--- src/rtl/datapath_controller.sv ---
// Sequencer for the 8-register bus datapath: fetch, wait, decode, then 1 or 3 execute steps.
// Optional build macro DATAPATH_CONTROLLER_SINGLE_STEP_EN adds a `step` input and a HOLD state.
module datapath_controller #(
  parameter int          FETCH_WAIT = 1,
  parameter logic [15:0] IDLE_ROUT  = 16'h8000
) (
  input  logic        clock,
  input  logic        resetnot,
`ifdef DATAPATH_CONTROLLER_SINGLE_STEP_EN
  input  logic        step,
`endif
  input  logic [7:0]  instruction,
  output logic [15:0] rout,
  output logic [15:0] ren,
  output logic        addxor,
  output logic        increment,
  output logic        done
);

  typedef enum logic [2:0] {
    S_FETCH, S_WAIT, S_DECODE, S_EXEC1, S_EXEC2, S_EXEC3
`ifdef DATAPATH_CONTROLLER_SINGLE_STEP_EN
    , S_HOLD
`endif
  } state_t;

`ifdef DATAPATH_CONTROLLER_SINGLE_STEP_EN
  localparam state_t RESET_STATE = S_HOLD;
  localparam state_t DONE_NEXT   = S_HOLD;
`else
  localparam state_t RESET_STATE = S_FETCH;
  localparam state_t DONE_NEXT   = S_FETCH;
`endif

  localparam logic [15:0] SEL_G      = 16'h0100;
  localparam logic [15:0] SEL_A      = 16'h0200;
  localparam logic [15:0] SEL_EXTERN = 16'h0400;
  localparam logic [2:0]  WAIT_LAST  = 3'(FETCH_WAIT - 1);

  state_t     state;
  logic [7:0] ir;
  logic [2:0] wait_cnt;
  logic [2:0] rx, ry;

  assign rx = ir[5:3];
  assign ry = ir[2:0];

  function automatic logic [15:0] onehot(input logic [2:0] idx);
    return 16'h0001 << idx;
  endfunction

  // The state names the step issued at the next edge; outputs for that step
  // are registered on the same edge, so each step is visible for one cycle.
  always_ff @(posedge clock or negedge resetnot) begin
    if (!resetnot) begin
      state     <= RESET_STATE;
      ir        <= '0;
      wait_cnt  <= '0;
      rout      <= IDLE_ROUT;
      ren       <= '0;
      addxor    <= 1'b0;
      increment <= 1'b0;
      done      <= 1'b0;
    end else begin
      rout      <= IDLE_ROUT;
      ren       <= '0;
      addxor    <= 1'b0;
      increment <= 1'b0;
      done      <= 1'b0;
      case (state)
        S_FETCH: begin
          increment <= 1'b1;
          wait_cnt  <= '0;
          state     <= S_WAIT;
        end
        S_WAIT: begin
          if (wait_cnt == WAIT_LAST) state <= S_DECODE;
          else                       wait_cnt <= wait_cnt + 3'd1;
        end
        S_DECODE: begin
          ir    <= instruction;
          state <= S_EXEC1;
        end
        S_EXEC1: begin
          case (ir[7:6])
            2'b00: begin
              rout  <= onehot(ry);
              ren   <= onehot(rx);
              done  <= 1'b1;
              state <= DONE_NEXT;
            end
            2'b01: begin
              rout   <= SEL_EXTERN;
              ren    <= onehot(rx);
              addxor <= 1'b1;
              done   <= 1'b1;
              state  <= DONE_NEXT;
            end
            default: begin
              rout  <= onehot(rx);
              ren   <= SEL_A;
              state <= S_EXEC2;
            end
          endcase
        end
        S_EXEC2: begin
          rout   <= onehot(ry);
          ren    <= SEL_G;
          addxor <= ir[6];  // op 11 is XOR
          state  <= S_EXEC3;
        end
        S_EXEC3: begin
          rout  <= SEL_G;
          ren   <= onehot(rx);
          done  <= 1'b1;
          state <= DONE_NEXT;
        end
`ifdef DATAPATH_CONTROLLER_SINGLE_STEP_EN
        S_HOLD: begin
          if (step) state <= S_FETCH;
        end
`endif
        default: state <= RESET_STATE;
      endcase
    end
  end

endmodule

--- config.mk ---
export PLATFORM = asap7
export DESIGN_NAME = datapath_controller
export DESIGN_NICKNAME = d
export VERILOG_FILES = /design/src/rtl/datapath_controller.sv
export SDC_FILE = /design/constraint.sdc
export NUM_CORES = 1
export LEC_CHECK = 0
export BUFFER_PORTS_ARGS = -buffer_cell BUFx2_ASAP7_75t_R
export CORE_ASPECT_RATIO = 0.75
export CORE_MARGIN = 1
export CORE_UTILIZATION = 49
export CORNER = BC
export CTS_CLUSTER_SIZE = 16
export DETAILED_ROUTE_END_ITERATION = 10
export PLACE_DENSITY = 0.76
export SLEW_MARGIN = 20
export SYNTH_ARGS = -nofsm -noshare
export SYNTH_HDL_FRONTEND = slang
export SYNTH_SLANG_ARGS = --single-unit
--- constraint.sdc ---
# times in ps, capacitances in fF
create_clock -name clock -period 160 [get_ports clock]
set_clock_uncertainty 15 [all_clocks]
set_input_delay 8 -clock clock [delete_from_list [all_inputs] [get_ports clock]]
set_output_delay 8 -clock clock [all_outputs]
set_load 3 [all_outputs]
* Yosys cells after proc, flatten, opt, wreduce, memory -nomap -nowiden
Index checks and enable logic that the tools add are counted.
Word-level totals: bits in registers 49, bits of input ports 10, output and inout bits 35, logic and storage cells 39
Operators by class: $add $sub $neg 1, equality and inequality tests 8, shift operators 2, multiplexer cells 14, reductions and logical operators 6
Operators with widths (number):
- $pmux W16 S3 | 2
- $pmux W16 S2 | 1
- $shl A1 B3 Y16 const A | 2
- $mux W16 | 1
- $pmux W3 S5 | 1
- $mux W3 | 3
- $eq A3 B2 Y1 const B | 2
- $eq A3 B3 Y1 const B | 2
- $logic_not A3 Y1 | 2
- $pmux W3 S2 | 1
- $ne A2 B2 Y1 const B | 2
- $pmux W1 S2 | 2
- $add A3 B1 Y3 const B | 1
- $eq A3 B1 Y1 const B | 1
- $mux W1 | 3
- $eq A2 B1 Y1 const B | 1
- $logic_not A2 Y1 | 1
- $reduce_and A2 Y1 | 1
- $reduce_bool A2 Y1 | 1
- $reduce_or A2 Y1 | 1

* Logic depth before layout (Yosys ltp)
Gate-level depths: netlist (run 1).
depth in word-level cells 4, gate-level depth with buffers 6, mapped depth without buffers 5

* Worst setup path after synthesis (run 1)
Ideal clock, no wire load.
path kind register to register, from register state[0], to register rout[5], setup time 14.9 ps, arrival 139.8 ps, required time 130.1 ps, path slack -9.8 ps, stages on the path, launching flop included 6, path buffers 1, period minus slack after synthesis 169.8 ps, cells stage by stage DFFASRHQNx1 BUFx6f INVx4 AND5x1 OA21x2 AO32x1
On the way: cells in the longest elaborated chain, start to end 2, elaborated cells on any way between the ends 4, classes of those cells eq/ne (3); mux (1)
Ends and longest elaborated chain:
- start: declaration | line 40 | state_t state;
- start signal: assignment | line 56 | state <= RESET_STATE;
- start signal: assignment | line 74 | state <= S_WAIT;
- start signal: assignment | line 77 | if (wait_cnt == WAIT_LAST) state <= S_DECODE;
- $eq A3 B3 Y1 / $eq A3 B2 Y1 (equally long branches) | line 70 | case (state)
- $pmux W16 S3 * | line 70
- end signal: assignment | line 87 | rout <= onehot(ry);
- end signal: assignment | line 100 | rout <= onehot(rx);
- end signal: assignment | line 107 | rout <= onehot(ry);
- end: declaration | line 13 | output logic [15:0] rout,
Every way passes the cells marked *; elsewhere a longest branch is shown, timed or not. A chain may end at the register's enable or synchronous reset.

* Worst setup path after layout (run 1)
from register state[1], to register rout[2]
Same word-level chain as after synthesis.

==> results of run 1 <==
[critical path, cell delays in order, from the launching register on]
cell,delay (ps)
DFFASRHQNx1,57
BUFx3,19
NAND2x1,6
OR2x2,19
INVx3,7
OA21x2,18
AO32x1,19
[worst paths after layout]
kind	slack, ps	end	cells past startpoint
worst max-delay path	-12	rout[2]	6
worst min-delay path	2	wait_cnt[0]	5
worst max register to register	-12	rout[2]	6
worst min register to register	36	addxor	2
max in group asynchronous	78	rout[6]	6
min in group clock	3	ir[7]	5
[timing repair]
item | in CTS | in global routing
hold buffers | 34 | 0
endpoints found under the setup margin | 29 | 31
hold endpoints to repair | 46 | 0
pin swaps | 2 | 3
gates resized for setup | 4 | 3
gates cloned | 1 | 1
setup buffers | 8 | 1
[routing by layer]
metal | up-vias | global-route usage [%] | wire, um | part of all wire, %
M1 | 741 | - | - | -
M2 | 967 | 16.2 | 177 | 39
M3 | 136 | 13.0 | 210 | 46
M4 | 18 | 2.34 | 53 | 12
M5 | 0 | 1.58 | 12 | 2.6
M6 | 0 | 0 | 0 | 0
M7 | - | 0 | 0 | 0
[registers in the layout, indices dropped and copies added (netlist names)]
| name | flops |
|---|---|
| ren | 10 |
| state | 3 |
| done | 1 |
| ir | 8 |
| increment | 1 |
| addxor | 1 |
| rout | 11 |
| wait_cnt | 3 |
[cells in the mapped netlist, types with 3 or more instances]
| cell | count | area (um^2) |
|---|---|---|
| NAND2x1 | 6 | 0.525 |
| OA21x2 | 6 | 0.612 |
| OR3x1 | 4 | 0.350 |
| AND3x1 | 5 | 0.437 |
| AND4x1 | 3 | 0.306 |
| AND2x2 | 6 | 0.525 |
| NOR2x1 | 13 | 1.14 |
| BUFx2 | 12 | 0.875 |
| AND3x2 | 6 | 0.612 |
| DFFASRHQNx1 | 38 | 14.4 |
| AO32x1 | 8 | 0.933 |
| AO21x1 | 11 | 0.962 |
| BUFx6f | 4 | 0.583 |
| INVx1 | 33 | 1.44 |
[cells by family after synthesis]
logic type | after synthesis
compound gates | 29
buf+inv | 54
flops | 38
other cells | 2
simple gates | 47
[power breakdown]
group	switching [mW]	total (mW)	leakage [nW]	internal, mW
sequential	0.0636	0.466	4.01	0.402
combinational	0.415	0.829	12.4	0.413
clock	0.128	0.182	0.397	0.0544
[metrics by stage]
step	instance area [um^2]	total power, mW
2_1_floorplan	27.4	1.02
3_3_place_gp	31.2	1.18
3_5_place_dp	31.2	1.18
4_1_cts	35.2	1.45
5_1_grt	35.5	1.53
6_report	35.5	1.48
[area by class of cell]
cell class                 count  area, um^2  area share [%]
clock buffer                   5       0.365            1.03
timing repair buffer          94        7.60            21.4
multi-input combinational     77        7.70            21.7
tie                           49        2.14            6.04
tap                           44        1.28            3.62
clock inverter                 3       0.248           0.699
sequential                    38        14.4            40.6
inverter                      36        1.74            4.89
==> metrics.cfg, run 1 <==
[setup_path]
crit_arrival_ps = 183
setup.worst_path.start = state[1]
critical_path_class = register to register
end_kind = register
critical_path_required_ps = 171
path_max_fanout = 5
worstReg2RegStart = state[1]
start_kind = register

[die]
die_w_um = 10.3
io_pins = 45
fp.dieH_um = 8.20
start_util_pct = 51.5
num_rows = 22
core-area_um2 = 48.8
dieArea_um2 = 84.2

[timing]
holdWs_ps = 1.79
fmax_ghz = 5.81
period_share_pct = 108
tightestPinTransition_ps = 56.2
max_slew_margin_pct = 82.4
setup_viol_count_final = 25
finalWorstSetupSlack_ps = -12.1
maxSlewViolCount = 0
period_minus_slack_ps = 172
final.setup.tns_ps = -183
final-hold-violation-count = 0
rsz0062_at_grt = yes

[clocking]
cts-htree-levels = 2
clockBufferDepth = 2
cts.sinks = 38
cts_made_buffers = 5
worstSkewPairLatency_ps = 39
cts_tree = built
cts_root_buffer = BUFx2
clk_pin_slew_ps = 28

[global_route]
overflow = 0
grt_use_total_pct = 6.76
grt_max_degree = 18
first_global_vias = 1646
grt_pass1_wl_um = 744

[synthesis]
synth_area_um2 = 25.1
ys_seq_elements = 38
synth_xor_area_share_pct = 0
synth_compound_area_share_pct = 11.9
synth_comb_area_leader = simple AND/OR/NAND/NOR gates
yosysSeqAreaShare_pct = 57.4
synth-adder-area-share_pct = 0
ys_types = 26
synth.avg_cell_area_um2 = 0.148
synth_simple_gate_area_share_pct = 17.1
async_reset_ff_share_pct = 100
synth_ff_type = DFFASRHQNx1
yosysWarnings = 1
syn-instance-count = 170

[routing]
first_iter_violations = 46
via_per_inst = 5.38
detail_route.wl_per_cell_um = 1.31
first_pass_iters = 2
antenna_left = 0
finalWirelength_um = 454
drc = 0
vias = 1862

[power_and_ir_drop]
ir_drop_mv = 13.7
power.density_nw_per_um2 = 41600
power_leakage_nw = 16.8

[placement]
port_buffers = 33
hpwlAfterDp_um = 325
pre_cts_slack_ps = -10.6
dp_cells = 294
gp_congestion = 0.493

[layout]
fin_cells = 346
nNetsFinal = 311
nFillCells = 273
final_common_cell = BUFx2
diodes = 0
fin_util_pct = 72.8
drive_above_1_share_pct = 43.0
final_cell_mix = 72 x BUFx2, 38 x DFFASRHQNx1, 38 x TIEHIx1, 32 x INVx1, 21 x BUFx3
area_growth_pct = 41.3

[flow_run]
maxCapViolations = 0

[outcome]
violations = setup timing
status = complete, but fails checks

[worst_hold_path]
hold_class = primary input to async pin

Note: power is estimated with default switching activity, not from simulation.
==> run 2: changes to the inputs <==
--- a/config.mk
+++ b/config.mk
@@ -8,11 +8,12 @@
 export BUFFER_PORTS_ARGS = -buffer_cell BUFx2_ASAP7_75t_R
 export CORE_ASPECT_RATIO = 0.75
 export CORE_MARGIN = 1
-export CORE_UTILIZATION = 49
+export CORE_UTILIZATION = 54
 export CORNER = BC
 export CTS_CLUSTER_SIZE = 16
 export DETAILED_ROUTE_END_ITERATION = 10
-export PLACE_DENSITY = 0.76
+export PLACE_DENSITY = 0.8
+export SETUP_SLACK_MARGIN = 20.0
 export SLEW_MARGIN = 20
 export SYNTH_ARGS = -nofsm -noshare
 export SYNTH_HDL_FRONTEND = slang
==> constraint.sdc (replaced) <==
# times in ps, capacitances in fF
create_clock -name clock -period 210 [get_ports clock]
set_clock_uncertainty 15 [all_clocks]
set_input_delay 10.5 -clock clock [delete_from_list [all_inputs] [get_ports clock]]
set_output_delay 10.5 -clock clock [all_outputs]
set_load 3 [all_outputs]
==> metrics.cfg, run 2 (synthesis gave the netlist of run 1 again) <==
[outcome]
status = finished clean

[timing]
max_slew_margin_pct = 75.3
setup_viol_count_final = 0
final-hold-violation-count = 0
rsz0062_at_grt = no
tightestPinTransition_ps = 79.2
holdWs_ps = 2.51
period_minus_slack_ps = 185
final.setup.tns_ps = 0
period_share_pct = 88.1
maxSlewViolCount = 0
finalWorstSetupSlack_ps = 25.0
fmax_ghz = 5.40

[placement]
placed_area_um2 = 29.7
pre_cts_slack_ps = 32.9
hpwlAfterDp_um = 313
port_buffers = 33
dp_cells = 280
gp_congestion = 0.475

[global_route]
first_global_vias = 1655
grt_use_total_pct = 7.11
grt_pass1_wl_um = 716
overflow = 0
grt_max_degree = 26

[clocking]
cts-resized-gates = 0
worstSkewPairLatency_ps = 39
cts.sinks = 38
cts_setup_buffers = 0
cts_made_buffers = 5
cts-htree-levels = 2
cts_hold_buf = 28
cts_tree = built
clk_pin_slew_ps = 25
clockBufferDepth = 2
cts_root_buffer = BUFx2

[layout]
nNetsFinal = 283
final_cell_mix = 66 x BUFx2, 38 x DFFASRHQNx1, 38 x TIEHIx1, 33 x INVx1, 13 x NOR2x1
diodes = 0
fin_cells = 316
largest_reg_flops = 11
reg.largest.list = rout: 11 flops, ren: 10 flops, ir: 8 flops
drive_above_1_share_pct = 36.1
fin_util_pct = 73.4
regMostFlops = rout
area_growth_pct = 29.8
final_common_cell = BUFx2
final_area_um2 = 32.6

[setup_path]
critical_path_class = register to register
start_kind = register
setup.worst_path.start = state[2]
critical_path_required_ps = 232
end_kind = register
crit_arrival_ps = 207
path_max_fanout = 15
worstReg2RegStart = state[2]

[die]
fp.dieH_um = 7.91
dieArea_um2 = 78.0
io_pins = 45
core-area_um2 = 44.4
num_rows = 21
die_w_um = 9.87
start_util_pct = 56.6

[power_and_ir_drop]
power_mw = 1.05
power.density_nw_per_um2 = 32100
power_leakage_nw = 14.3
ir_drop_mv = 8.99

[routing]
first_pass_iters = 3
finalWirelength_um = 423
antenna_left = 0
vias = 1736
first_iter_violations = 39
detail_route.wl_per_cell_um = 1.34
drc = 0
via_per_inst = 5.49

[worst_hold_path]
hold_class = primary input to register
hp-start = instruction[3]

[flow_run]
maxCapViolations = 0

run 2: per-layer routing:
metal,vias up,global-route usage (%),wire length [um]
M7,-,0,0
M6,0,0,0
M5,0,2.18,14
M4,19,3.67,57
M3,120,13.3,187
M2,914,16.0,164
M1,683,-,-
run 2: final timing paths:
check | end | slack (ps) | cells after the start
setup / recovery | ir[3] | 25 | 5
hold / removal | ir[3] | 3 | 5
setup reg to reg | ir[3] | 25 | 5
hold reg to reg | addxor | 30 | 1
max in group asynchronous | rout[15] | 127 | 5
min in group asynchronous | rout[4] | 9 | 6
run 2: worst max-delay path, stage by stage, from the launching register on:
cell and delay, ps:
DFFASRHQNx1 72, AND3x1 27, BUFx3 24, NOR2x1 11, AO21x1 17, BUFx2 13
run 2: power by group:
part / leakage, nW / total (mW) / internal, mW / switching, mW
Clock: 0.663 / 0.180 / 0.0887 / 0.0913
Sequential: 4.01 / 0.379 / 0.306 / 0.0728
Combinational: 9.61 / 0.486 / 0.228 / 0.258
Total: 14.3 / 1.05 / 0.623 / 0.422
run 2: cell type report:
cell class                      instances  area, um^2
Clock buffer                            7       0.773
Clock inverter                          1      0.0875
Fill cell                             248        11.8
Inverter                               36        1.71
Multi-Input combinational cell         76        7.28
Sequential cell                        38        14.4
Tap cell                               42        1.22
Tie cell                               49        2.14
Timing Repair Buffer                   67        4.97
==> run 3: changes to the inputs <==
--- a/config.mk
+++ b/config.mk
@@ -12,7 +12,8 @@
 export CORNER = BC
 export CTS_CLUSTER_SIZE = 16
 export DETAILED_ROUTE_END_ITERATION = 10
-export PLACE_DENSITY = 0.8
+export HOLD_SLACK_MARGIN = 6.0
+export PLACE_DENSITY = 0.81
 export SETUP_SLACK_MARGIN = 20.0
 export SLEW_MARGIN = 20
 export SYNTH_ARGS = -nofsm -noshare
==> metrics.cfg, run 3 (synthesis gave the netlist of run 1 again) <==
[setup_path]
max_stage_delay_ps = 68
path_max_fanout = 15
start_kind = register
crit_arrival_ps = 196
crit_buf_inv = 2
critical_path_required_ps = 221
critical_path.top_delay_family = flip-flops
slowest_stage = DFFASRHQNx1
end_kind = register
critical_path_class = register to register
cp_common_cell = BUFx3
crit_path_cell_trace = BUFx3 > AND3x1 > BUFx3 > NOR2x1 > AO21x1

[layout]
fin_cells = 324
reg.largest.list = rout: 11 flops, ren: 10 flops, ir: 8 flops
largest_reg_flops = 11
drive_above_1_share_pct = 37.9
diodes = 0
regMostFlops = rout
area_growth_pct = 31.4
fin_util_pct = 74.3
final_cell_mix = 74 x BUFx2, 38 x DFFASRHQNx1, 38 x TIEHIx1, 33 x INVx1, 13 x NOR2x1
nNetsFinal = 291
final_common_cell = BUFx2
nFillCells = 237

[clocking]
cts_tree = built
worstSkewPairLatency_ps = 38
cts_setup_buffers = 0
clockBufferDepth = 2
cts_made_buffers = 5
cts-htree-levels = 2
cts_root_buffer = BUFx2
clk_pin_slew_ps = 26
cts.sinks = 38

[timing]
period_share_pct = 88.0
fmax_ghz = 5.41
max_slew_margin_pct = 71.8
period_minus_slack_ps = 185
final-hold-violation-count = 0
tightestPinTransition_ps = 90.2
final.setup.tns_ps = 0
rsz0062_at_grt = no
maxSlewViolCount = 0
setup_viol_count_final = 0

[routing]
vias = 1719
first_pass_iters = 3
antenna_left = 0
drc = 0
detail_route.wl_per_cell_um = 1.31
finalWirelength_um = 423
first_iter_violations = 48
via_per_inst = 5.31

[die]
fp.dieH_um = 7.91
io_pins = 45
num_rows = 21
start_util_pct = 56.6
core-area_um2 = 44.4
die_w_um = 9.87
dieArea_um2 = 78.0

[placement]
gp_congestion = 0.484
hpwlAfterDp_um = 300
port_buffers = 33
dp_cells = 280

[flow_run]
maxCapViolations = 0

[power_and_ir_drop]
seqPwrFrac_pct = 37.8
sw_frac_of_total_pct = 42.1
power_leakage_nw = 14.5
p_int_mw = 0.570
p_comb_share_pct = 46.9
p_sw_mw = 0.414
ir_drop_mv = 8.97
pwr-share-clk_pct = 15.3
power.density_nw_per_um2 = 29800

[global_route]
overflow = 0
grt_max_degree = 28
grt_pass1_wl_um = 721
first_global_vias = 1647
grt_use_total_pct = 7.26

[worst_hold_path]
hold_class = primary input to async pin

[outcome]
status = finished clean

==> run 3: cell count changes in the layout (fill, tap and decap cells not counted) <==
| cell | previous run | this run |
|---|---|---|
| BUFx12 | 1 | 0 |
| INVx4 | 2 | 1 |
| BUFx2 | 66 | 74 |
| INVx3 | 1 | 3 |
==> run 3: layer usage <==
layer | wire [um] | share of wire, % | vias up | track usage (%)
M7 | 0 | 0 | - | 0
M6 | 0 | 0 | 0 | 0
M5 | 17 | 4.0 | 0 | 2.76
M4 | 55 | 13 | 19 | 3.36
M3 | 191 | 45 | 117 | 14.3
M2 | 159 | 38 | 884 | 15.4
M1 | - | - | 699 | -
==> run 3: layout make-up <==
class	instances	area (um^2)	area share, %
clock buffers	6	0.539	1.63
clock inverters	2	0.146	0.442
inverters	36	1.71	5.17
multi-input cells	76	7.28	22.1
flip-flops and latches	38	14.4	43.7
well taps	42	1.22	3.71
tie cells	49	2.14	6.50
repair buffers	75	5.55	16.8
==> run 3: worst min-delay path, stage by stage <==
cell and delay, ps:
BUFx2 10, BUFx2 11, BUFx2 11, BUFx2 12
BUFx2 12, BUFx3 19
==> run 3: worst paths after layout <==
| check | endpoint | startpoint | cells past startpoint | slack (ps) |
|---|---|---|---|---|
| min in group clock | ir[0] | instruction[0] | 6 | 15 |
| worst max-delay path | ir[1] | state[0] | 5 | 25 |
| worst min register to register | addxor | ir[6] | 1 | 32 |
| worst max register to register | ir[1] | state[0] | 5 | 25 |
| worst min-delay path | ir[1] | resetnot | 6 | 8 |
| max in group asynchronous | rout[15] | resetnot | 5 | 121 |
==> run 3: power groups by stage <==
stage	registers [mW]	logic (mW)	clock network [mW]
2_1_floorplan	0.366	0.404	0
3_3_place_gp	0.377	0.436	0
3_5_place_dp	0.378	0.442	0
5_1_grt	0.376	0.481	0.160
4_1_cts	0.371	0.459	0.151
6_report	0.372	0.462	0.150
==> run 3: timing repair <==
item / CTS / global route
resized for setup: 0 / 0
hold buffers: 36 / 0
endpoints found under the hold margin: 46 / 0
==> run 3: through the flow <==
| stage | instance area (um^2) | setup slack [ps] | hold slack [ps] | power [mW] |
|---|---|---|---|---|
| 6_report | 33.0 | 25.2 | 7.76 | 0.984 |
| 5_1_grt | 33.0 | 21.0 | 7.90 | 1.02 |
| 3_3_place_gp | 29.7 | 31.7 | 10.2 | 0.813 |
| 4_1_cts | 33.0 | 25.0 | 6.90 | 0.981 |
| 2_1_floorplan | 27.2 | 40.2 | -30.3 | 0.770 |
| 3_5_place_dp | 29.7 | 30.7 | 10.4 | 0.820 |
